--- src/rtl/instruction_fetcher_pkg.sv ---
// Shared types and constants for the instruction fetcher: address width,
// RISC-V control-flow opcodes and the fetch FSM encoding.
package instruction_fetcher_pkg;

  localparam int RAM_ADR_W = 32;

  localparam logic [6:0] OP_BRANCH = 7'b1100011;
  localparam logic [6:0] OP_JAL    = 7'b1101111;
  localparam logic [6:0] OP_JALR   = 7'b1100111;

  typedef logic [RAM_ADR_W-1:0] adr_t;

  typedef enum logic [2:0] {
    ST_ISSUE,
    ST_WAIT,
    ST_HOLD,
    ST_DROP,
    ST_JSTALL
  } fetch_state_e;

endpackage

--- src/rtl/instruction_fetcher_if.sv ---
// Bundle of the fetcher's i-cache, predictor, decoder, ROB-training and redirect signals.
interface instruction_fetcher_if;
  import instruction_fetcher_pkg::*;

  logic        ic_req_o;
  adr_t        ic_adr_o;
  logic        ic_valid_i;
  logic [31:0] ic_inst_i;

  adr_t        bp_pc_o;
  logic        bp_br_i;
  logic        bp_en_o;
  logic        bp_abr_o;
  adr_t        bp_tpc_o;

  logic        dec_valid_o;
  logic        dec_ready_i;
  logic [31:0] dec_inst_o;
  adr_t        dec_pc_o;
  logic        dec_pred_o;

  logic        rob_br_en_i;
  logic        rob_br_taken_i;
  adr_t        rob_br_pc_i;

  logic        flush_i;
  adr_t        flush_pc_i;

  modport master (
    output ic_req_o, ic_adr_o, bp_pc_o, bp_en_o, bp_abr_o, bp_tpc_o,
    output dec_valid_o, dec_inst_o, dec_pc_o, dec_pred_o,
    input  ic_valid_i, ic_inst_i, bp_br_i, dec_ready_i,
    input  rob_br_en_i, rob_br_taken_i, rob_br_pc_i, flush_i, flush_pc_i
  );

  modport slave (
    input  ic_req_o, ic_adr_o, bp_pc_o, bp_en_o, bp_abr_o, bp_tpc_o,
    input  dec_valid_o, dec_inst_o, dec_pc_o, dec_pred_o,
    output ic_valid_i, ic_inst_i, bp_br_i, dec_ready_i,
    output rob_br_en_i, rob_br_taken_i, rob_br_pc_i, flush_i, flush_pc_i
  );

endinterface

--- src/rtl/instruction_fetcher_predecode.sv ---
// Combinational pre-decode of a returned instruction: classifies control flow,
// extracts B/J immediates and picks the next fetch PC and taken-path flag.
module instruction_fetcher_predecode
  import instruction_fetcher_pkg::*;
(
  input  logic [31:0] inst_i,
  input  adr_t        pc_i,
  input  logic        bp_br_i,
  output logic        is_jalr_o,
  output adr_t        next_pc_o,
  output logic        pred_o
);

  logic signed [RAM_ADR_W-1:0] imm_b;
  logic signed [RAM_ADR_W-1:0] imm_j;

  always_comb begin
    imm_b = {{(RAM_ADR_W-12){inst_i[31]}}, inst_i[7], inst_i[30:25], inst_i[11:8], 1'b0};
    imm_j = {{(RAM_ADR_W-20){inst_i[31]}}, inst_i[19:12], inst_i[20], inst_i[30:21], 1'b0};

    is_jalr_o = 1'b0;
    pred_o    = 1'b0;
    next_pc_o = pc_i + adr_t'(4);

    case (inst_i[6:0])
      OP_BRANCH: begin
        if (bp_br_i) begin
          next_pc_o = pc_i + adr_t'(imm_b);
          pred_o    = 1'b1;
        end
      end
      OP_JAL: begin
        next_pc_o = pc_i + adr_t'(imm_j);
        pred_o    = 1'b1;
      end
      // Target of a JALR is unknown here; fetch parks until a redirect arrives.
      OP_JALR: begin
        is_jalr_o = 1'b1;
        next_pc_o = pc_i;
      end
      default: ;
    endcase
  end

endmodule

--- src/rtl/instruction_fetcher.sv ---
// Fetch stage: owns the PC, issues one i-cache request at a time, pre-decodes the
// return, hands it to the decoder through a one-entry slot and relays ROB training.
module instruction_fetcher
  import instruction_fetcher_pkg::*;
#(
  parameter adr_t RESET_PC = '0
) (
  input  logic                  clk,
  input  logic                  rst,
  input  logic                  en,
  instruction_fetcher_if.master bus
);

  fetch_state_e state_q, state_d;
  adr_t         pc_q, pc_d;

  logic         dec_valid_q, dec_valid_d;
  logic         dec_pred_q, dec_pred_d;
  logic [31:0]  dec_inst_q, dec_inst_d;
  adr_t         dec_pc_q, dec_pc_d;

  logic         hold_pred_q, hold_pred_d;
  logic         hold_jalr_q, hold_jalr_d;
  logic [31:0]  hold_inst_q, hold_inst_d;
  adr_t         hold_pc_q, hold_pc_d;

  logic         bp_en_q, bp_en_d;
  logic         bp_abr_q, bp_abr_d;
  adr_t         bp_tpc_q, bp_tpc_d;

  logic         pd_is_jalr;
  adr_t         pd_next_pc;
  logic         pd_pred;
  logic         slot_free;

  instruction_fetcher_predecode u_predecode (
    .inst_i    (bus.ic_inst_i),
    .pc_i      (pc_q),
    .bp_br_i   (bus.bp_br_i),
    .is_jalr_o (pd_is_jalr),
    .next_pc_o (pd_next_pc),
    .pred_o    (pd_pred)
  );

  always_comb begin
    state_d     = state_q;
    pc_d        = pc_q;
    dec_valid_d = dec_valid_q;
    dec_pred_d  = dec_pred_q;
    dec_inst_d  = dec_inst_q;
    dec_pc_d    = dec_pc_q;
    hold_pred_d = hold_pred_q;
    hold_jalr_d = hold_jalr_q;
    hold_inst_d = hold_inst_q;
    hold_pc_d   = hold_pc_q;
    bp_en_d     = bus.rob_br_en_i;
    bp_abr_d    = bus.rob_br_taken_i;
    bp_tpc_d    = bus.rob_br_pc_i;

    slot_free = !dec_valid_q || bus.dec_ready_i;
    if (dec_valid_q && bus.dec_ready_i) dec_valid_d = 1'b0;

    case (state_q)
      ST_ISSUE: begin
        if (slot_free) state_d = ST_WAIT;
      end
      ST_WAIT: begin
        if (bus.ic_valid_i) begin
          pc_d = pd_next_pc;
          if (slot_free) begin
            dec_valid_d = 1'b1;
            dec_inst_d  = bus.ic_inst_i;
            dec_pc_d    = pc_q;
            dec_pred_d  = pd_pred;
            state_d     = pd_is_jalr ? ST_JSTALL : ST_ISSUE;
          end else begin
            hold_inst_d = bus.ic_inst_i;
            hold_pc_d   = pc_q;
            hold_pred_d = pd_pred;
            hold_jalr_d = pd_is_jalr;
            state_d     = ST_HOLD;
          end
        end
      end
      ST_HOLD: begin
        if (slot_free) begin
          dec_valid_d = 1'b1;
          dec_inst_d  = hold_inst_q;
          dec_pc_d    = hold_pc_q;
          dec_pred_d  = hold_pred_q;
          state_d     = hold_jalr_q ? ST_JSTALL : ST_ISSUE;
        end
      end
      ST_DROP: begin
        if (bus.ic_valid_i) state_d = ST_ISSUE;
      end
      default: ;
    endcase

    // A redirect still has to swallow a return that is in flight but not yet back.
    if (bus.flush_i) begin
      pc_d        = bus.flush_pc_i;
      dec_valid_d = 1'b0;
      state_d     = ((state_q == ST_WAIT || state_q == ST_DROP) && !bus.ic_valid_i)
                    ? ST_DROP : ST_ISSUE;
    end
  end

  always_ff @(posedge clk) begin
    if (rst) begin
      state_q     <= ST_ISSUE;
      pc_q        <= RESET_PC;
      dec_valid_q <= 1'b0;
      dec_pred_q  <= 1'b0;
      hold_pred_q <= 1'b0;
      hold_jalr_q <= 1'b0;
      bp_en_q     <= 1'b0;
      bp_abr_q    <= 1'b0;
    end else if (en) begin
      state_q     <= state_d;
      pc_q        <= pc_d;
      dec_valid_q <= dec_valid_d;
      dec_pred_q  <= dec_pred_d;
      hold_pred_q <= hold_pred_d;
      hold_jalr_q <= hold_jalr_d;
      bp_en_q     <= bp_en_d;
      bp_abr_q    <= bp_abr_d;
    end
  end

  always_ff @(posedge clk) begin
    if (en) begin
      dec_inst_q  <= dec_inst_d;
      dec_pc_q    <= dec_pc_d;
      hold_inst_q <= hold_inst_d;
      hold_pc_q   <= hold_pc_d;
      bp_tpc_q    <= bp_tpc_d;
    end
  end

  assign bus.ic_req_o    = (state_q == ST_WAIT) || (state_q == ST_DROP);
  assign bus.ic_adr_o    = pc_q;
  assign bus.bp_pc_o     = pc_q;
  assign bus.dec_valid_o = dec_valid_q;
  assign bus.dec_inst_o  = dec_inst_q;
  assign bus.dec_pc_o    = dec_pc_q;
  assign bus.dec_pred_o  = dec_pred_q;
  assign bus.bp_en_o     = bp_en_q;
  assign bus.bp_abr_o    = bp_abr_q;
  assign bus.bp_tpc_o    = bp_tpc_q;

endmodule

--- src/flat_wrapper.sv ---
// flat-port wrapper written by rule: the top's interface ports become plain ports
module instruction_fetcher_flat import instruction_fetcher_pkg::*;
#(
  parameter adr_t RESET_PC = '0
)
  (clk, rst, en, bus_ic_req_o, bus_ic_adr_o, bus_bp_pc_o, bus_bp_en_o, bus_bp_abr_o, bus_bp_tpc_o, bus_dec_valid_o, bus_dec_inst_o, bus_dec_pc_o, bus_dec_pred_o, bus_ic_valid_i, bus_ic_inst_i, bus_bp_br_i, bus_dec_ready_i, bus_rob_br_en_i, bus_rob_br_taken_i, bus_rob_br_pc_i, bus_flush_i, bus_flush_pc_i);
  instruction_fetcher_if bus_i ();
  input  logic clk;
  input  logic rst;
  input  logic en;
  output wire logic [$bits(bus_i.ic_req_o)-1:0] bus_ic_req_o;
  output wire logic [$bits(bus_i.ic_adr_o)-1:0] bus_ic_adr_o;
  output wire logic [$bits(bus_i.bp_pc_o)-1:0] bus_bp_pc_o;
  output wire logic [$bits(bus_i.bp_en_o)-1:0] bus_bp_en_o;
  output wire logic [$bits(bus_i.bp_abr_o)-1:0] bus_bp_abr_o;
  output wire logic [$bits(bus_i.bp_tpc_o)-1:0] bus_bp_tpc_o;
  output wire logic [$bits(bus_i.dec_valid_o)-1:0] bus_dec_valid_o;
  output wire logic [$bits(bus_i.dec_inst_o)-1:0] bus_dec_inst_o;
  output wire logic [$bits(bus_i.dec_pc_o)-1:0] bus_dec_pc_o;
  output wire logic [$bits(bus_i.dec_pred_o)-1:0] bus_dec_pred_o;
  input wire logic [$bits(bus_i.ic_valid_i)-1:0] bus_ic_valid_i;
  input wire logic [$bits(bus_i.ic_inst_i)-1:0] bus_ic_inst_i;
  input wire logic [$bits(bus_i.bp_br_i)-1:0] bus_bp_br_i;
  input wire logic [$bits(bus_i.dec_ready_i)-1:0] bus_dec_ready_i;
  input wire logic [$bits(bus_i.rob_br_en_i)-1:0] bus_rob_br_en_i;
  input wire logic [$bits(bus_i.rob_br_taken_i)-1:0] bus_rob_br_taken_i;
  input wire logic [$bits(bus_i.rob_br_pc_i)-1:0] bus_rob_br_pc_i;
  input wire logic [$bits(bus_i.flush_i)-1:0] bus_flush_i;
  input wire logic [$bits(bus_i.flush_pc_i)-1:0] bus_flush_pc_i;
  assign bus_ic_req_o = bus_i.ic_req_o;
  assign bus_ic_adr_o = bus_i.ic_adr_o;
  assign bus_bp_pc_o = bus_i.bp_pc_o;
  assign bus_bp_en_o = bus_i.bp_en_o;
  assign bus_bp_abr_o = bus_i.bp_abr_o;
  assign bus_bp_tpc_o = bus_i.bp_tpc_o;
  assign bus_dec_valid_o = bus_i.dec_valid_o;
  assign bus_dec_inst_o = bus_i.dec_inst_o;
  assign bus_dec_pc_o = bus_i.dec_pc_o;
  assign bus_dec_pred_o = bus_i.dec_pred_o;
  assign bus_i.ic_valid_i = bus_ic_valid_i;
  assign bus_i.ic_inst_i = bus_ic_inst_i;
  assign bus_i.bp_br_i = bus_bp_br_i;
  assign bus_i.dec_ready_i = bus_dec_ready_i;
  assign bus_i.rob_br_en_i = bus_rob_br_en_i;
  assign bus_i.rob_br_taken_i = bus_rob_br_taken_i;
  assign bus_i.rob_br_pc_i = bus_rob_br_pc_i;
  assign bus_i.flush_i = bus_flush_i;
  assign bus_i.flush_pc_i = bus_flush_pc_i;
  instruction_fetcher #(.RESET_PC(RESET_PC)) u_core (.clk(clk), .rst(rst), .en(en), .bus(bus_i));
endmodule
--- config.mk ---
export PLATFORM = asap7
export DESIGN_NAME = instruction_fetcher_flat
export DESIGN_NICKNAME = d
export VERILOG_FILES = /design/src/rtl/instruction_fetcher_pkg.sv /design/src/rtl/instruction_fetcher_if.sv /design/src/rtl/instruction_fetcher_predecode.sv /design/src/rtl/instruction_fetcher.sv /design/src/flat_wrapper.sv
export SDC_FILE = /design/constraint.sdc
export NUM_CORES = 1
export LEC_CHECK = 0
export ABC_AREA = 1
export BUFFER_PORTS_ARGS = -buffer_cell BUFx2_ASAP7_75t_R
export CORE_ASPECT_RATIO = 0.9
export CORE_UTILIZATION = 31
export CORNER = BC
export DETAILED_ROUTE_END_ITERATION = 8
export HOLD_SLACK_MARGIN = 12.0
export PLACE_DENSITY = 0.58
export SLEW_MARGIN = 10
export SYNTH_ARGS = -nofsm -noshare
export SYNTH_HDL_FRONTEND = slang
export SYNTH_SLANG_ARGS = --single-unit
--- constraint.sdc ---
# times in ps, capacitances in fF
create_clock -name clk -period 450 [get_ports clk]
set_input_delay 22.5 -clock clk [delete_from_list [all_inputs] [get_ports clk]]
set_output_delay 22.5 -clock clk [all_outputs]
set_load 3 [all_outputs]
--- asap7_excerpts/config.mk ---
# From asap7/config.mk (excerpt)
# The design's config.mk overrides what is set with ?=.
export DONT_USE_CELLS          = *x1p*_ASAP7* *xp*_ASAP7*
export DONT_USE_CELLS          += SDF* ICG*
export IO_PLACER_H             ?= M4
export IO_PLACER_V             ?= M5
export PLACE_DENSITY ?= 0.60
export MIN_ROUTING_LAYER       ?= M2
export MIN_CLK_ROUTING_LAYER   ?= M4
export MAX_ROUTING_LAYER       ?= M7
--- asap7_excerpts/tech.lef ---
# From asap7/lef/asap7_tech_1x_201209.lef (excerpt)
LAYER M1
  TYPE ROUTING ;
  DIRECTION VERTICAL ;
  PITCH 0.036 ;
  WIDTH 0.018 ;
END M1
LAYER M2
  TYPE ROUTING ;
  DIRECTION HORIZONTAL ;
  WIDTH 0.018 ;
  PITCH 0.045 0.036 ;
END M2
LAYER M3
  TYPE ROUTING ;
  DIRECTION VERTICAL ;
  PITCH 0.036 ;
  WIDTH 0.018 ;
END M3
LAYER M4
  TYPE ROUTING ;
  DIRECTION HORIZONTAL ;
  PITCH 0.048 ;
  WIDTH 0.024 ;
END M4
LAYER M5
  TYPE ROUTING ;
  DIRECTION VERTICAL ;
  PITCH 0.048 ;
  WIDTH 0.024 ;
END M5
LAYER M6
  TYPE ROUTING ;
  DIRECTION HORIZONTAL ;
  PITCH 0.064 ;
  WIDTH 0.032 ;
END M6
LAYER M7
  TYPE ROUTING ;
  DIRECTION VERTICAL ;
  PITCH 0.064 ;
  WIDTH 0.032 ;
  TYPE ROUTING ;
  DIRECTION VERTICAL ;
END M7
# From asap7/lef/asap7sc7p5t_28_R_1x_220121a.lef (excerpt)
SITE asap7sc7p5t
  CLASS CORE ;
  SIZE 0.054 BY 0.270 ;
END asap7sc7p5t
--- asap7_excerpts/setRC.tcl ---
# From asap7/setRC.tcl (excerpt)
# kohm/um and fF/um, for estimates until the routed wires are extracted.
set_layer_rc -layer M2 -resistance 4.62311E-02 -capacitance 1.84542E-01
set_layer_rc -layer M3 -resistance 3.63251E-02 -capacitance 1.53955E-01
set_layer_rc -layer M4 -resistance 2.03083E-02 -capacitance 1.89434E-01
set_layer_rc -layer M5 -resistance 1.93005E-02 -capacitance 1.71593E-01
set_layer_rc -layer M6 -resistance 1.18619E-02 -capacitance 1.76146E-01
set_layer_rc -layer M7 -resistance 1.25311E-02 -capacitance 1.47030E-01
set_wire_rc -signal -resistance 3.23151E-02 -capacitance 1.73323E-01
set_wire_rc -clock -resistance 5.13971E-02 -capacitance 1.44549E-01
--- asap7_excerpts/cells.lib ---
/* An excerpt, not the whole library; the values are those that the flow read. It holds, for a
   selection of cell families, the type with the most instances after synthesis of the first run. It
   also covers part of the worst setup path after layout of the first run. Some of that path's arcs
   have their delay table, in full. All files have the units and conditions of the first. Everything
   else is left out. */
/* asap7/lib/NLDM/asap7sc7p5t_AO_RVT_FF_nldm_211120.lib.gz */
library (asap7sc7p5t_AO_RVT_FF_nldm_211120) {
  delay_model : table_lookup;
  capacitive_load_unit (1,ff);
  leakage_power_unit : "1pW";
  time_unit : "1ps";
  voltage_unit : "1V";
  input_threshold_pct_fall : 50;
  input_threshold_pct_rise : 50;
  nom_temperature : 0;
  nom_voltage : 0.77;
  output_threshold_pct_fall : 50;
  output_threshold_pct_rise : 50;
  slew_lower_threshold_pct_fall : 10;
  slew_lower_threshold_pct_rise : 10;
  slew_upper_threshold_pct_fall : 90;
  slew_upper_threshold_pct_rise : 90;
  operating_conditions (PVT_0P77V_0C) {
    process : 1;
    temperature : 0;
    voltage : 0.77;
  }
  cell (AO21x1_ASAP7_75t_R) {
    area : 0.08748;
    leakage_power () {
      value : 82.0151;
    }
    pin (Y) {
      direction : output;
      function : "(A1 * A2) + (B)";
    }
    pin (A1) {
      direction : input;
      capacitance : 0.620008;
    }
    pin (A2) {
      direction : input;
      capacitance : 0.634173;
    }
    pin (B) {
      direction : input;
      capacitance : 0.634463;
    }
  }
}
/* asap7/lib/NLDM/asap7sc7p5t_INVBUF_RVT_FF_nldm_220122.lib.gz */
library (asap7sc7p5t_INVBUF_RVT_FF_nldm_211120) {
  cell (INVx1_ASAP7_75t_R) {
    area : 0.04374;
    leakage_power () {
      value : 32.6162;
    }
    pin (Y) {
      direction : output;
      function : "!A";
    }
    pin (A) {
      direction : input;
      capacitance : 0.683716;
    }
  }
}
/* asap7/lib/NLDM/asap7sc7p5t_SIMPLE_RVT_FF_nldm_211120.lib.gz */
library (asap7sc7p5t_SIMPLE_RVT_FF_nldm_250407) {
  lu_table_template (delay_template_7x7) {
    variable_1 : input_net_transition;
    variable_2 : total_output_net_capacitance;
  }
  cell (NAND2x1_ASAP7_75t_R) {
    area : 0.08748;
    cell_leakage_power : 73.0228;
    leakage_power () {
      value : 73.0228;
    }
    pin (Y) {
      direction : output;
      function : "(!A) + (!B)";
      timing () {
        related_pin : "A";
        timing_sense : negative_unate;
        timing_type : combinational;
        cell_fall (delay_template_7x7) {
          index_1 ("5, 10, 20, 40, 80, 160, 320");
          index_2 ("0.72, 1.44, 2.88, 5.76, 11.52, 23.04, 46.08");
          values ( \
            "5.66927, 7.16922, 10.1039, 15.9125, 27.5107, 50.6501, 96.9405", \
            "6.52672, 8.19198, 11.166, 17.006, 28.6087, 51.7564, 98.1068", \
            "7.63134, 9.55224, 12.9468, 19.0134, 30.6546, 53.8143, 100.117", \
            "8.94421, 11.3913, 15.4823, 22.4075, 34.6387, 57.8623, 104.193", \
            "9.953, 13.2663, 18.6856, 27.2252, 41.2865, 65.868, 112.31", \
            "9.6086, 14.2916, 21.6946, 33.1222, 50.7565, 79.1378, 128.274", \
            "6.20106, 12.6839, 22.9249, 38.5928, 61.92, 97.5273, 154.559" \
          );
        }
      }
    }
    pin (A) {
      direction : input;
      capacitance : 1.07898;
    }
    pin (B) {
      direction : input;
      capacitance : 1.08055;
    }
  }
  cell (NOR2x1_ASAP7_75t_R) {
    area : 0.08748;
    cell_leakage_power : 45.8729;
    leakage_power () {
      value : 45.8729;
    }
    pin (Y) {
      direction : output;
      function : "(!A * !B)";
    }
    pin (A) {
      direction : input;
      capacitance : 1.08944;
    }
    pin (B) {
      direction : input;
      capacitance : 1.10419;
    }
  }
}
/* asap7/lib/NLDM/asap7sc7p5t_SEQ_RVT_FF_nldm_220123.lib */
library (asap7sc7p5t_SEQ_RVT_FF_nldm_220123) {
  lu_table_template (delay_template_7x7) {
    variable_1 : input_net_transition;
    variable_2 : total_output_net_capacitance;
  }
  cell (DFFHQNx1_ASAP7_75t_R) {
    area : 0.2916;
    leakage_power () {
      value : 150.698;
    }
    pin (QN) {
      direction : output;
      function : "IQN";
      timing () {
        related_pin : "CLK";
        timing_sense : non_unate;
        timing_type : rising_edge;
        cell_fall (delay_template_7x7) {
          index_1 ("5, 10, 20, 40, 80, 160, 320");
          index_2 ("0.72, 1.44, 2.88, 5.76, 11.52, 23.04, 46.08");
          values ( \
            "32.221, 35.789, 41.5655, 50.4255, 65.2031, 92.4605, 145.878", \
            "33.746, 37.3171, 43.095, 51.954, 66.7169, 93.9906, 147.409", \
            "36.461, 40.0331, 45.8049, 54.6668, 69.46, 96.7046, 150.123", \
            "40.3932, 43.9543, 49.7248, 58.5865, 73.3693, 100.627, 154.045", \
            "45.564, 49.1282, 54.8955, 63.7651, 78.5317, 105.809, 159.231", \
            "52.3004, 55.8437, 61.6145, 70.4879, 85.2735, 112.537, 165.966", \
            "60.604, 64.1543, 69.9242, 78.7897, 93.5819, 120.861, 174.31" \
          );
        }
      }
    }
    pin (CLK) {
      direction : input;
      capacitance : 0.52201;
    }
    pin (D) {
      direction : input;
      capacitance : 0.62135;
    }
    ff (IQN,IQNN) {
      clocked_on : "CLK";
      next_state : "!D";
    }
  }
}
== Word-level counts from Yosys, hierarchy flattened ==
Cells that the tools add are included.
Storage, ports and cells
  bits of input ports: 105
  flip-flop bits (word level): 201
  output and inout bits: 165
Cells by class
  multiplexer cells: 35
  reduce and logical (&&, ||, !) cells: 15
  equality and inequality tests: 14
  $add $sub $neg: 3
  bitwise operators: 1
Operators with widths (number)
  $mux 32: 10
  $pmux 32 s2: 2
  $pmux 32 s3: 1
  $add 32x32->32: 2
  $add 32x3->32 const B: 1
  $mux 3: 8
  $eq 7x7->1 const B: 3
  $pmux 3 s4: 1
  $mux 1: 9
  $reduce_and 4->1: 2
  $eq 3x2->1 const B: 2
  $ne 3x2->1 const B: 2
  $ne 3x3->1 const B: 2
  $pmux 1 s2: 3
  $reduce_and 6->1: 1
  $reduce_bool 2->1: 3
  $reduce_and 5->1: 1
  $reduce_bool 5->1: 1
  $ne 2x1->1 const B: 2
  $ne 2x2->1 const B: 2
  $eq 3x1->1 const B: 1
  $logic_not 3->1: 1
  $logic_and 1x1->1: 2
  $logic_not 1->1: 2
  other kinds (3): 4

== Depth between registers and ports, before layout ==
Gate-level depths: netlist of the first run.
  depth after elaboration: 7
  depth in mapped cells: 15
  mapped depth without buffers: 15

== By module ==
A second synthesis of the first run with hierarchy kept.
Second synthesis, totals
  cells, all modules: 2239
  area, all modules: 254.188 sq um
Modules (own cells, without submodules)
  instruction_fetcher: cells each 1216, seq. area each 58.612 sq um, times used 1, area each 150.626 sq um
  instruction_fetcher_predecode: cells each 1023, seq. area each 0.000 sq um, times used 1, area each 103.562 sq um

== Worst setup path before layout of the first run ==
OpenSTA, ideal clock, no wires.
  path type: register to register
  from: register u_core.pc_q[2] (netlist: u_core.bus.bp_pc_o[2])
  to: register u_core.pc_q[21] (netlist: u_core.bus.bp_pc_o[21])
  buffers on the path: 1
  slack: 184.2 ps
  stages on the path, launching flop included: 16
  arrival: 250.5 ps
  setup time: 15.3 ps
  data required time: 434.7 ps
  cell sequence: DFFHQNx1 > BUFx3 > INVx2 > FAx1 > INVx1 > NAND2x1 > AOI21x1 > INVx1 > NOR2x1 > INVx1 > NAND2x1 > AO21x1 > AND2x2 > OAI21x1 > OAI21x1 > AOI21x1
Between the ends
  word-level cells in the longest chain between the ends: 6
Ends and longest elaborated chain
  start: declaration: RTL line instruction_fetcher.sv:15  | adr_t pc_q, pc_d;
  start signal: assignment: RTL line instruction_fetcher.sv:121  | pc_q <= pc_d;
  $add 32x3->32 / $add 32x32->32 (equally long branches): RTL line instruction_fetcher_predecode.sv:23, instruction_fetcher_predecode.sv:28
  $mux 32: RTL line instruction_fetcher_predecode.sv:27  | if (bp_br_i) begin
  $pmux 32 s3 *: RTL line instruction_fetcher_predecode.sv:25  | case (inst_i[6:0])
  $mux 32 *: RTL line instruction_fetcher.sv:68  | if (bus.ic_valid_i) begin
  $mux 32 *: RTL line instruction_fetcher.sv:63  | case (state_q)
  $mux 32 *: RTL line instruction_fetcher.sv:101  | if (bus.flush_i) begin
Mark *: on every way between the ends. The rest lies on a longest branch, timed or not. The select of a mux whose other input is x is not followed.
A chain may end at the register's enable or synchronous reset.

== Final worst setup path of the first run ==
  from: register u_core.state_q[0]
  to: register u_core.pc_q[24] (netlist: u_core.bus.bp_pc_o[24])
Between the ends
  word-level cells in the longest chain between the ends: 3
Ends and longest elaborated chain
  start: declaration: RTL line instruction_fetcher.sv:14  | fetch_state_e state_q, state_d;
  start signal: assignment: RTL line instruction_fetcher.sv:120  | state_q <= state_d;
  $eq 3x1->1: RTL line instruction_fetcher.sv:63
  $reduce_bool 2->1 (no line)
  $reduce_and 4->1 (no line)
Every way passes these cells.

== Use of the excerpt's cells after synthesis of the first run ==
Instances and area
  INVx1: number 274, area of all instances 11.985 sq um
  AO21x1: number 261, area of all instances 22.832 sq um
  NOR2x1: number 217, area of all instances 18.983 sq um
  DFFHQNx1: number 201, area of all instances 58.612 sq um
  NAND2x1: number 183, area of all instances 16.009 sq um
  other types (36): number 841, area of all instances 93.808 sq um
  all cells: number 1977, area of all instances 222.228 sq um

== Cell delays on the worst setup path of the routed design of the first run ==
Extracted parasitics: loads include the wires, and delays are computed at the effective capacitance, not at the whole load.
Launch
  path type: register to register
  launch clock arrival: 62.8 ps
Arc by arc
  DFFHQNx1: arc CLK -> QN, edge in and out rise -> fall, wire delay to the input 0.0 ps, slew at the input 13.3 ps, output load 14.23 fF, cell delay 73.0 ps
  INVx1: arc A -> Y, edge in and out fall -> rise, wire delay to the input 0.8 ps, slew at the input 82.4 ps, output load 2.19 fF, cell delay 25.2 ps
  AND3x1: arc A -> Y, edge in and out rise -> rise, wire delay to the input 0.2 ps, slew at the input 31.5 ps, output load 4.74 fF, cell delay 33.9 ps
  AND3x1: arc A -> Y, edge in and out rise -> rise, wire delay to the input 0.7 ps, slew at the input 33.7 ps, output load 10.11 fF, cell delay 48.1 ps
  NAND2x1: arc A -> Y, edge in and out rise -> fall, wire delay to the input 1.6 ps, slew at the input 67.1 ps, output load 0.62 fF, cell delay 9.2 ps
  AND2x2: arc A -> Y, edge in and out fall -> fall, wire delay to the input 0.0 ps, slew at the input 12.3 ps, output load 1.85 fF, cell delay 17.8 ps
  INVx1: arc A -> Y, edge in and out fall -> rise, wire delay to the input 0.2 ps, slew at the input 8.7 ps, output load 27.17 fF, cell delay 69.6 ps
  OA21x2: arc B -> Y, edge in and out rise -> rise, wire delay to the input 16.1 ps, slew at the input 181.8 ps, output load 0.80 fF, cell delay 30.6 ps
  BUFx2: arc A -> Y, edge in and out rise -> rise, wire delay to the input 0.1 ps, slew at the input 10.6 ps, output load 1.51 fF, cell delay 14.6 ps
  OAI21x1: arc B -> Y, edge in and out rise -> fall, wire delay to the input 0.1 ps, slew at the input 7.8 ps, output load 0.72 fF, cell delay 7.2 ps
  BUFx2: arc A -> Y, edge in and out fall -> fall, wire delay to the input 0.1 ps, slew at the input 9.3 ps, output load 1.34 fF, cell delay 14.6 ps
  AOI21x1: arc A2 -> Y, edge in and out fall -> rise, wire delay to the input 0.2 ps, slew at the input 6.8 ps, output load 0.62 fF, cell delay 7.7 ps
  BUFx2: arc A -> Y, edge in and out rise -> rise, wire delay to the input 0.0 ps, slew at the input 24.4 ps, output load 0.77 fF, cell delay 16.8 ps
End of the path
  arrival: 451.4 ps
  data required time: 505.9 ps
  slack: 54.5 ps

==> results.ini, run 1 <==
[clock_network]
cts_tree=done
htreeDepth=1
cts-root-buf=BUFx8
clock_sinks=201
clk_pin_slew_ps=14
clk_latency_ps=65
cts_made_buffers=14
cts_resized=0
postCtsSetupBuffers=0
clock_path_buffers=3

[critical_path]
cp-end-kind=register
critPathKind=register to register
path_delay_family=buffers and inverters
max_stage_delay_ps=73
cp-start-kind=register
critPathBufInv=5
required_ps=506
arrival_ps=451
path_cells=INVx1 > AND3x1 > AND3x1 > NAND2x1 > AND2x2 > INVx1 > OA21x2 > BUFx2 > OAI21x1 > BUFx2 > AOI21x1 > BUFx2
slowest_stage=DFFHQNx1
crit_top_cell=BUFx2
cp_max_fo=22

[power_and_ir_drop]
swShare_pct=35.8
p_switching_mw=0.936
p_leak_nw=170
power_frac_seq_pct=38.5
irDropWorstVdd_mv=2.96
power_frac_clock_pct=22.3
internal_power_mw=1.68
p_per_area_nw_per_um2=9690
comb_power_share_pct=39.2

[die]
start_util_pct=31.4
rows=93
die_h_microns=27.4
dieArea_sq_um=828
die_w_microns=30.2
core-area_sq_um=708
io_pins=270

[sta]
grt_setup_unrepaired=false
post-route-period-util_pct=87.9
worst_pin_slew_ps=195
holdWs_ps=16.5
slew_headroom_pct=39.0
hold_viol_final=0
worst_slack_ps=54.5
skew_ps=6.12
drv_slew=0
fmax_mhz=2530
min_period_ps=396
tns_ps=0
finalSetupViolCount=0

[status]
outcome=completed

[global_routing]
busiest_layer=M2
grt_usage_pct=9.52
grt_pass1_wl_microns=10000
grt_max_degree=59
grtUsagem3_pct=18.8
overflow=0
grt_use_m2_pct=22.3
m4_usage_pct=2.84
grt_pass1_vias=17800

[detailed_routing]
wl_m3_microns=3110
vias=19200
dr.pass1.iters=5
wl_per_cell_microns=2.47
ant_nets=0
drt_iter0_markers=348
wl_microns=6740
wl_m4_microns=645
wl_m2_microns=2720
routed_via_density=7.02
drc=0

[finish]
antennaDiodeCount=0
final_nets=2594
area_growth_pct=21.5
final_common_cell=BUFx2
postLayoutCoreUtil_pct=38.1
drive_gt1_share_pct=39.0
final_cell_mix=629 x BUFx2, 273 x INVx1, 261 x AO21x1

[yosys]
synth_cell_type_count=41
synthCells=1977
syn_area_per_cell_sq_um=0.112
synth-seq-area-share_pct=26.4
synth_area_sq_um=222
yosysWarnings=1
synth-seq-cells=201
syn_nets=2084

[placement]
io_buffers=269
gp_congestion=0.634
dp_hpwl_microns=5130
post-place-ws_ps=99.8

[job]
maxCapViolations=0

[worst_hold_path]
hold_path.class=input port to register

## cell families after synthesis
logic type | count (synthesis) | synth area share, %
AOI/OAI and AO/OA | 710 | 33.7
and+or+nand+nor | 532 | 22.2
buffers and inverters | 447 | 11.4
DFF | 201 | 26.4
xor gates and xnor gates | 83 | 6.01
adders and majority gates | 4 | 0.302
## power groups by stage
stage               combinational, mW  sequential, mW  clock, mW
finish                           1.02            1.01      0.584
global route                     1.07            1.02      0.612
CTS                              1.02            1.01      0.594
detailed placement              0.935            1.03          0
global placement                0.930            1.03          0
floorplan                       0.751            1.00          0
## synth_stat cells
cell type / count / area, sq um
INVx1: 274 / 12.0
AO21x1: 261 / 22.8
NOR2x1: 217 / 19.0
DFFHQNx1: 201 / 58.6
NAND2x1: 183 / 16.0
AOI21x1: 165 / 19.2
OAI21x1: 131 / 15.3
BUFx2: 120 / 8.75
OA211x2: 69 / 8.05
OA21x2: 61 / 6.23
XOR2x2: 43 / 6.90
AND2x2: 37 / 3.24
AND3x1: 37 / 3.24
XNOR2x2: 37 / 5.93
BUFx3: 21 / 1.84
INVx2: 20 / 1.17
NAND3x1: 13 / 2.08
NAND2x2: 11 / 1.60
NOR2x2: 11 / 1.60
OR2x2: 7 / 0.612
AND4x1: 6 / 0.612
NOR3x1: 6 / 0.962
OAI22x1: 6 / 0.875
AO221x1: 5 / 0.729
AO32x1: 5 / 0.583
BUFx6f: 5 / 0.729
BUFx4f: 3 / 0.350
OR4x1: 3 / 0.306
AO22x1: 2 / 0.262
AOI22x1: 2 / 0.292
BUFx5: 2 / 0.233
FAx1: 2 / 0.408
MAJx2: 2 / 0.262
XNOR2x1: 2 / 0.350
AND3x2: 1 / 0.102
AO21x2: 1 / 0.102
AOI211x1: 1 / 0.175
AOI221x1: 1 / 0.204
BUFx12f: 1 / 0.262
INVx3: 1 / 0.0729
XOR2x1: 1 / 0.175
## final timing paths
kind,from,to,slack (ps),cells past startpoint
max,u_core.state_q[0]$_SDFFE_PP0P_,u_core.bus.bp_pc_o[24]$_SDFFE_PP0P_,54,12
min reg2reg,u_core.bus.dec_inst_o[20]$_DFFE_PP_,u_core.bus.dec_inst_o[20]$_DFFE_PP_,36,1
min,bus_flush_pc_i[5],u_core.bus.bp_pc_o[5]$_SDFFE_PP0P_,17,6
max reg2reg,u_core.state_q[0]$_SDFFE_PP0P_,u_core.bus.bp_pc_o[24]$_SDFFE_PP0P_,54,12
## what timing repair did
action | 4_1_cts | 5_1_grt
hold endpoints to repair | 127 | 0
endpoints found under the setup margin | 0 | 0
hold buffers | 359 | 0
## state kept, by name (all words and copies together) (netlist names)
name / count
u_core.bus.dec_pc_o: 32
u_core.bus.bp_pc_o: 32
u_core.hold_jalr_q: 1
u_core.state_q: 3
u_core.hold_pc_q: 32
u_core.bus.bp_tpc_o: 32
u_core.bus.dec_valid_o: 1
u_core.hold_inst_q: 32
u_core.hold_pred_q: 1
u_core.bus.dec_inst_o: 32
u_core.bus.bp_en_o: 1
u_core.bus.bp_abr_o: 1
u_core.bus.dec_pred_o: 1
## per-layer routing
| metal | share of wire, % | up-vias |
|---|---|---|
| M1 | - | 7390 |
| M2 | 40 | 10400 |
| M3 | 46 | 1133 |
| M4 | 9.6 | 234 |
| M5 | 3.9 | 0 |
| M6 | 0 | 0 |
| M7 | 0 | - |
## through the flow
| step | power, mW | area (sq um) | instances |
|---|---|---|---|
| global placement | 1.96 | 238 | 2345 |
| global route | 2.69 | 270 | 2728 |
| finish | 2.62 | 270 | 2728 |
| CTS | 2.63 | 270 | 2728 |
| floorplan | 1.75 | 222 | 1977 |
| detailed placement | 1.96 | 238 | 2345 |
## worst reg2reg max path, stage delays in order, from the launching register on
cell      delay, ps
DFFHQNx1         73
INVx1            26
AND3x1           34
AND3x1           49
NAND2x1          11
AND2x2           18
INVx1            70
OA21x2           47
BUFx2            15
OAI21x1           7
BUFx2            15
AOI21x1           8
BUFx2            17
## layout make-up
class	count	area, sq um
Multi-Input combinational cell	1329	138
Clock buffer	20	5.03
Inverter	295	13.2
Tap cell	233	6.79
Clock inverter	4	0.437
Fill cell	3557	438
Timing Repair Buffer	646	47.5
Sequential cell	201	58.6
Power figures use the tool's default switching activity.
==> inputs of run 2 (changes only) <==
- ABC_AREA: 1 -> unset
==> results.ini, run 2 <==
[status]
outcome=completed

[yosys]
synth-seq-area-share_pct=30.3  ; +3.9 points
yosys.area.top_type=DFFHQNx1
synthCells=1632  ; -17%
synth_common_cells=204 x INVx1, 201 x DFFHQNx1, 169 x AO21x1
synth-seq-cells=201  ; unchanged
syn_area_per_cell_sq_um=0.119  ; +5.5%
synthFlopType=DFFHQNx1
synth_cell_type_count=40  ; -2.4%
synth_area_sq_um=194  ; -13%
yosysWarnings=1  ; unchanged
yosysTopAreaCellShare_pct=30.3  ; +3.9 points
yosysMostFrequentCell=INVx1
yosys-top-cells-area=DFFHQNx1 30%, AO21x1 7.6%, OA211x2 6.4%
synthArstFlopShare_pct=0  ; unchanged
syn_nets=1739  ; -17%

[sta]
min_period_ps=387  ; -8.69 ps
drv_slew=0  ; unchanged
worst_pin_slew_ps=178  ; -16.9 ps
tns_ps=0  ; unchanged
skew_ps=5.33  ; -0.798 ps
slew_headroom_pct=44.3  ; +5.3 points
finalSetupViolCount=0  ; unchanged
grt_setup_unrepaired=false
post-route-period-util_pct=86.0  ; -1.9 points
hold_viol_final=0  ; unchanged
fmax_mhz=2590  ; +2.2%

[detailed_routing]
ant_nets=0  ; unchanged
vias=17100  ; -11%
wl_m2_microns=2410  ; -11%
wl_microns=5900  ; -12%
drt_iter0_markers=425  ; +22%
routed_via_density=7.39  ; +5.2%
wl_per_cell_microns=2.55  ; +3.0%
drc=0  ; unchanged
wl_m4_microns=552  ; -14%
top_layer=M5
wl_m3_microns=2700  ; -13%
dr.pass1.iters=4  ; -1

[critical_path]
required_ps=505  ; about the same
cp-start-kind=register
regToRegEndpoint=u_core.bus.bp_pc_o[23]$_SDFFE_PP0P_
cp-startpoint=u_core.bus.bp_pc_o[2]$_SDFFE_PP0P_
cp_max_fo=10  ; -55%
r2r-start=u_core.bus.bp_pc_o[2]$_SDFFE_PP0P_
slowest_stage=DFFHQNx1
path_cells=INVx1 > FAx1 > INVx1 > MAJx2 > MAJx2 > AO22x1 > AO221x1 > OA211x2 > NOR2x1 > XNOR2x2 > OA221x2 > OAI21x1 > BUFx2
arrival_ps=442  ; -9 ps
rrSetupSlack_ps=63  ; +9 ps
critPathKind=register to register
max_stage_delay_ps=55  ; -18 ps
cp-end-kind=register
endpoint=u_core.bus.bp_pc_o[23]$_SDFFE_PP0P_
reg2reg_depth=13  ; +1

[worst_hold_path]
hold_path.class=input port to register

[finish]
final_nets=2201  ; -15%
drive_gt1_share_pct=50.1  ; +11 points
antennaDiodeCount=0  ; unchanged
final_common_cell=BUFx2
finalInstanceArea_sq_um=239  ; -11%
postLayoutCoreUtil_pct=38.7  ; +0.58 points
final_cell_mix=579 x BUFx2, 204 x INVx1, 201 x DFFHQNx1
area_growth_pct=23.6

[die]
die_h_microns=25.7  ; -6.2%
io_pins=270  ; unchanged
die_w_microns=28.3  ; -6.2%
core-area_sq_um=618  ; -13%
dieArea_sq_um=728  ; -12%
start_util_pct=31.3  ; -0.072 points
rows=87  ; -6.5%

[global_routing]
grt_usage_pct=9.38  ; -0.13 points
grt_pass1_wl_microns=8700  ; -13%
grt_max_degree=80  ; +36%
overflow=0  ; unchanged
grt_pass1_vias=15600  ; -13%

[clock_network]
htreeDepth=1  ; unchanged
clock_sinks=201  ; unchanged
cts_tree=done
clk_pin_slew_ps=13  ; about the same
cts-root-buf=BUFx8
clock_path_buffers=3  ; unchanged
clk_latency_ps=65  ; about the same
cts_made_buffers=14  ; unchanged
cts_resized=0  ; unchanged

[power_and_ir_drop]
irDropWorstVdd_mv=6.83  ; +130%
p_per_area_nw_per_um2=10800  ; +11%
p_leak_nw=160  ; -5.7%

[job]
maxCapViolations=0  ; unchanged

[placement]
dp_hpwl_microns=4180  ; -18%
io_buffers=269  ; unchanged
dpl-instance-area_sq_um=210  ; -12%
gp_congestion=0.591  ; -6.7%

## run 2: worst min path at each step
stage	cells past startpoint	slack (ps)	from	end
6_report	5	14	bus_ic_inst_i[19]	u_core.bus.dec_inst_o[19]$_DFFE_PP_
5_1_grt	5	13	bus_flush_pc_i[15]	u_core.bus.bp_pc_o[15]$_SDFFE_PP0P_
4_1_cts	6	12	bus_rob_br_pc_i[30]	u_core.bus.bp_tpc_o[30]$_DFFE_PP_
3_5_place_dp	1	36	u_core.bus.dec_inst_o[30]$_DFFE_PP_	u_core.bus.dec_inst_o[30]$_DFFE_PP_
3_3_place_gp	1	36	u_core.bus.dec_inst_o[4]$_DFFE_PP_	u_core.bus.dec_inst_o[4]$_DFFE_PP_
2_1_floorplan	1	26	bus_ic_inst_i[28]	u_core.hold_inst_q[28]$_DFFE_PP_
## run 2: cells by family (layout without fill, tap and decap cells)
logic type | after synthesis | count (layout) | synth area share, %
AOI/OAI and AO/OA | 522 | 522 | 29.9
xor gates and xnor gates | 93 | 93 | 7.71
adders and majority gates | 13 | 13 | 0.957
buffers and inverters | 361 | 830 | 10.6
DFF | 201 | 201 | 30.3
and+or+nand+nor | 442 | 442 | 20.5
## run 2: final cells by class
type,instances,area (sq um)
timing repair buffer,603,44.4
tap,218,6.36
multi-input combinational,1070,114
inverter,204,8.92
clock inverter,3,0.758
sequential,201,58.6
fill,3113,379
clock buffer,20,5.67
## run 2: where the power goes
group          switching [mW]  total (mW)  internal (mW)  leakage [nW]
clock                   0.274       0.636          0.362          5.97
combinational           0.449       0.916          0.466           123
sequential             0.0959        1.03          0.929          30.8
total                   0.819        2.58           1.76           160
## run 2: repair_timing
| action | in CTS | in global routing |
|---|---|---|
| endpoints found under the hold margin | 135 | 1 |
| hold buffers | 308 | 1 |
| setup buffers | 0 | 0 |
## run 2: through the flow
stage	hold slack, ps	std cells	total power, mW	setup slack (ps)
global route	13.0	2319	2.65	54.3
detailed placement	36.2	1987	1.88	78.5
finish	14.0	2319	2.58	63.2
global placement	35.9	1987	1.88	81.7
CTS	12.0	2318	2.59	68.1
floorplan	26.1	1632	1.68	102
## run 2: routing by layer
| layer | vias to the layer above | track usage [%] |
|---|---|---|
| M2 | 9321 | 22.8 |
| M3 | 1133 | 18.4 |
| M5 | 0 | 2.27 |
| M6 | 0 | 0 |
| M1 | 6451 | - |
| M4 | 222 | 2.22 |
| M7 | - | 0 |
## run 2: critical path, delay by kind of cell (launching register included)
family	cells	cell delay (ps)
buf+inv	3	67
flops	1	55
xor+xnor	1	28
fa+ha+maj	3	83
simple gates	1	16
compound gates	5	123
==> inputs of run 3 (changes only) <==
- CORE_MARGIN: unset -> 2
- CORE_UTILIZATION: 31 -> 55
- PLACE_DENSITY: 0.58 -> 0.87
==> results.ini, run 3 (synthesis results as in run 2) <==
[sta]
worst_pin_slew_ps=233  ; +55.2 ps
post-route-period-util_pct=89.9  ; +3.9 points
drv_slew=0  ; unchanged
slew_headroom_pct=27.1  ; -17 points
holdWs_ps=14.9  ; +0.830 ps
hold_viol_final=0  ; unchanged
grt_setup_unrepaired=false
skew_ps=6.52  ; +1.20 ps
fmax_mhz=2470  ; -4.4%
tns_ps=0  ; unchanged
worst_slack_ps=45.5  ; -17.7 ps
min_period_ps=405  ; +17.7 ps
finalSetupViolCount=0  ; unchanged

[clock_network]
cts_made_buffers=25  ; +11
clock_sinks=201  ; unchanged
cts-root-buf=BUFx4
cts_tree=done
htreeDepth=1  ; unchanged
clk_latency_ps=77  ; +12 ps
clock_path_buffers=3  ; unchanged
clk_pin_slew_ps=13  ; about the same
postCtsSetupBuffers=0  ; unchanged

[status]
outcome=completed

[finish]
regArea_sq_um=58.6  ; unchanged
final_cell_mix=661 x BUFx2, 204 x INVx1, 201 x DFFHQNx1
final_common_cell=BUFx2
layout.cells.non_filler=2321  ; +0.086%
final_nets=2281  ; +3.6%
multi_input_area_sq_um=114  ; unchanged
drive_gt1_share_pct=52.1  ; +2.1 points
antennaDiodeCount=0  ; unchanged
area_growth_pct=24.9
num-fill-cells=1483  ; -52%

[worst_hold_path]
hold_path.class=input port to register
whs_path_depth=7  ; +2
min_to=u_core.bus.bp_pc_o[3]$_SDFFE_PP0P_
hp-start=bus_flush_pc_i[3]

[die]
dieArea_sq_um=518  ; -29%
core-area_sq_um=346  ; -44%
die_h_microns=21.8  ; -15%
die_w_microns=23.8  ; -16%
start_util_pct=55.9  ; +25 points
io_pins=270  ; unchanged
rows=65  ; -25%

[placement]
io_buffers=269  ; unchanged
dp_hpwl_microns=3840  ; -8.3%
place_inst=1891  ; -4.8%
gp_congestion=0.620  ; +4.9%
post-place-ws_ps=80.2  ; +1.75 ps

[critical_path]
slowest_stage=DFFHQNx1
arrival_ps=470  ; +28 ps
path_cells=INVx1 > FAx1 > INVx1 > MAJx2 > MAJx2 > AO22x1 > AO221x1 > OA211x2 > NOR2x1 > XNOR2x2 > OA221x2 > OAI21x1 > BUFx2
cp_max_fo=10  ; unchanged
path_delay_family=compound AO/OA/AOI/OAI gates
reg2reg_depth=13  ; unchanged
cp-start-kind=register
regToRegEndpoint=u_core.bus.bp_pc_o[23]$_SDFFE_PP0P_
cp-end-kind=register
required_ps=516  ; +11 ps
critPathKind=register to register
max_stage_delay_ps=58  ; +3 ps
rrSetupSlack_ps=45  ; -18 ps
r2r-start=u_core.bus.bp_pc_o[2]$_SDFFE_PP0P_
critPathBufInv=3  ; unchanged

[detailed_routing]
routed_via_density=7.90  ; +7.0%
wl_microns=6060  ; +2.7%
drc=0  ; unchanged
ant_nets=0  ; unchanged
dr.pass1.iters=4  ; unchanged
wl_per_cell_microns=2.61  ; +2.6%
drt_iter0_markers=561  ; +32%
vias=18300  ; +7.1%

[power_and_ir_drop]
p_leak_nw=163  ; +1.4%
p_per_area_nw_per_um2=10800  ; about the same
irDropWorstVdd_mv=3.53  ; -48%

[global_routing]
grt_max_degree=116  ; +45%
grt_usage_pct=13.4  ; +4.0 points
overflow=0  ; unchanged
grt_pass1_vias=16500  ; +6.3%
grt_pass1_wl_microns=9020  ; +3.7%

[job]
maxCapViolations=0  ; unchanged

run 3: power breakdown:
| group | switching (mW) | internal [mW] |
|---|---|---|
| sequential | 0.103 | 0.930 |
| combinational | 0.464 | 0.482 |
| clock | 0.270 | 0.355 |
| total | 0.837 | 1.77 |
run 3: worst max-delay path by stage:
| stage | end | depth (start not counted) | from | slack (ps) |
|---|---|---|---|---|
| final | u_core.bus.bp_pc_o[23]$_SDFFE_PP0P_ | 13 | u_core.bus.bp_pc_o[2]$_SDFFE_PP0P_ | 45 |
| after CTS | u_core.bus.bp_pc_o[23]$_SDFFE_PP0P_ | 13 | u_core.bus.bp_pc_o[2]$_SDFFE_PP0P_ | 67 |
| after global placement | u_core.bus.bp_pc_o[23]$_SDFFE_PP0P_ | 12 | u_core.bus.bp_pc_o[2]$_SDFFE_PP0P_ | 86 |
| after floorplan | u_core.bus.bp_pc_o[23]$_SDFFE_PP0P_ | 13 | u_core.bus.bp_pc_o[2]$_SDFFE_PP0P_ | 102 |
| after global routing | u_core.bus.bp_pc_o[23]$_SDFFE_PP0P_ | 13 | u_core.bus.bp_pc_o[2]$_SDFFE_PP0P_ | 44 |
| after detailed placement | u_core.bus.bp_pc_o[23]$_SDFFE_PP0P_ | 12 | u_core.bus.bp_pc_o[2]$_SDFFE_PP0P_ | 80 |
run 3: timing repair:
action / CTS / global route
hold buffers: 385 / 1
endpoints found under the hold margin: 138 / 1
setup endpoints to repair: 0 / 0
resized for setup: 0 / 0
run 3: final cells by class:
class	count	share of cell area [%]
clock buffer	41	2.61
sequential	201	24.2
clock inverter	3	0.121
tap	130	1.57
multi-input combinational	1070	47.3
inverter	204	3.69
timing repair buffer	672	20.4
run 3: stage by stage:
stage / total power [mW] / instance area [sq um] / util, %
floorplan: 1.68 / 194 / -
global placement: 1.87 / 207 / 59.8
detailed placement: 1.88 / 207 / 59.8
CTS: 2.58 / 242 / 69.9
global route: 2.66 / 242 / 69.9
finish: 2.60 / 242 / 69.9
run 3: worst min-delay path: stages:
cell and delay, ps:
BUFx2 10, BUFx2 12, BUFx2 12, INVx1 5, AO21x1 13, NAND2x1 5
OA211x2 23
run 3: metal layers:
layer	share of wire [%]	vias to the layer above	track usage [%]	wire [microns]
M1	-	6621	-	-
M2	30	9371	27.9	1830
M3	49	1958	28.3	2950
M4	15	388	4.61	939
M5	5.6	8	4.01	338
M6	0.082	0	0	5
M7	0	-	0	0
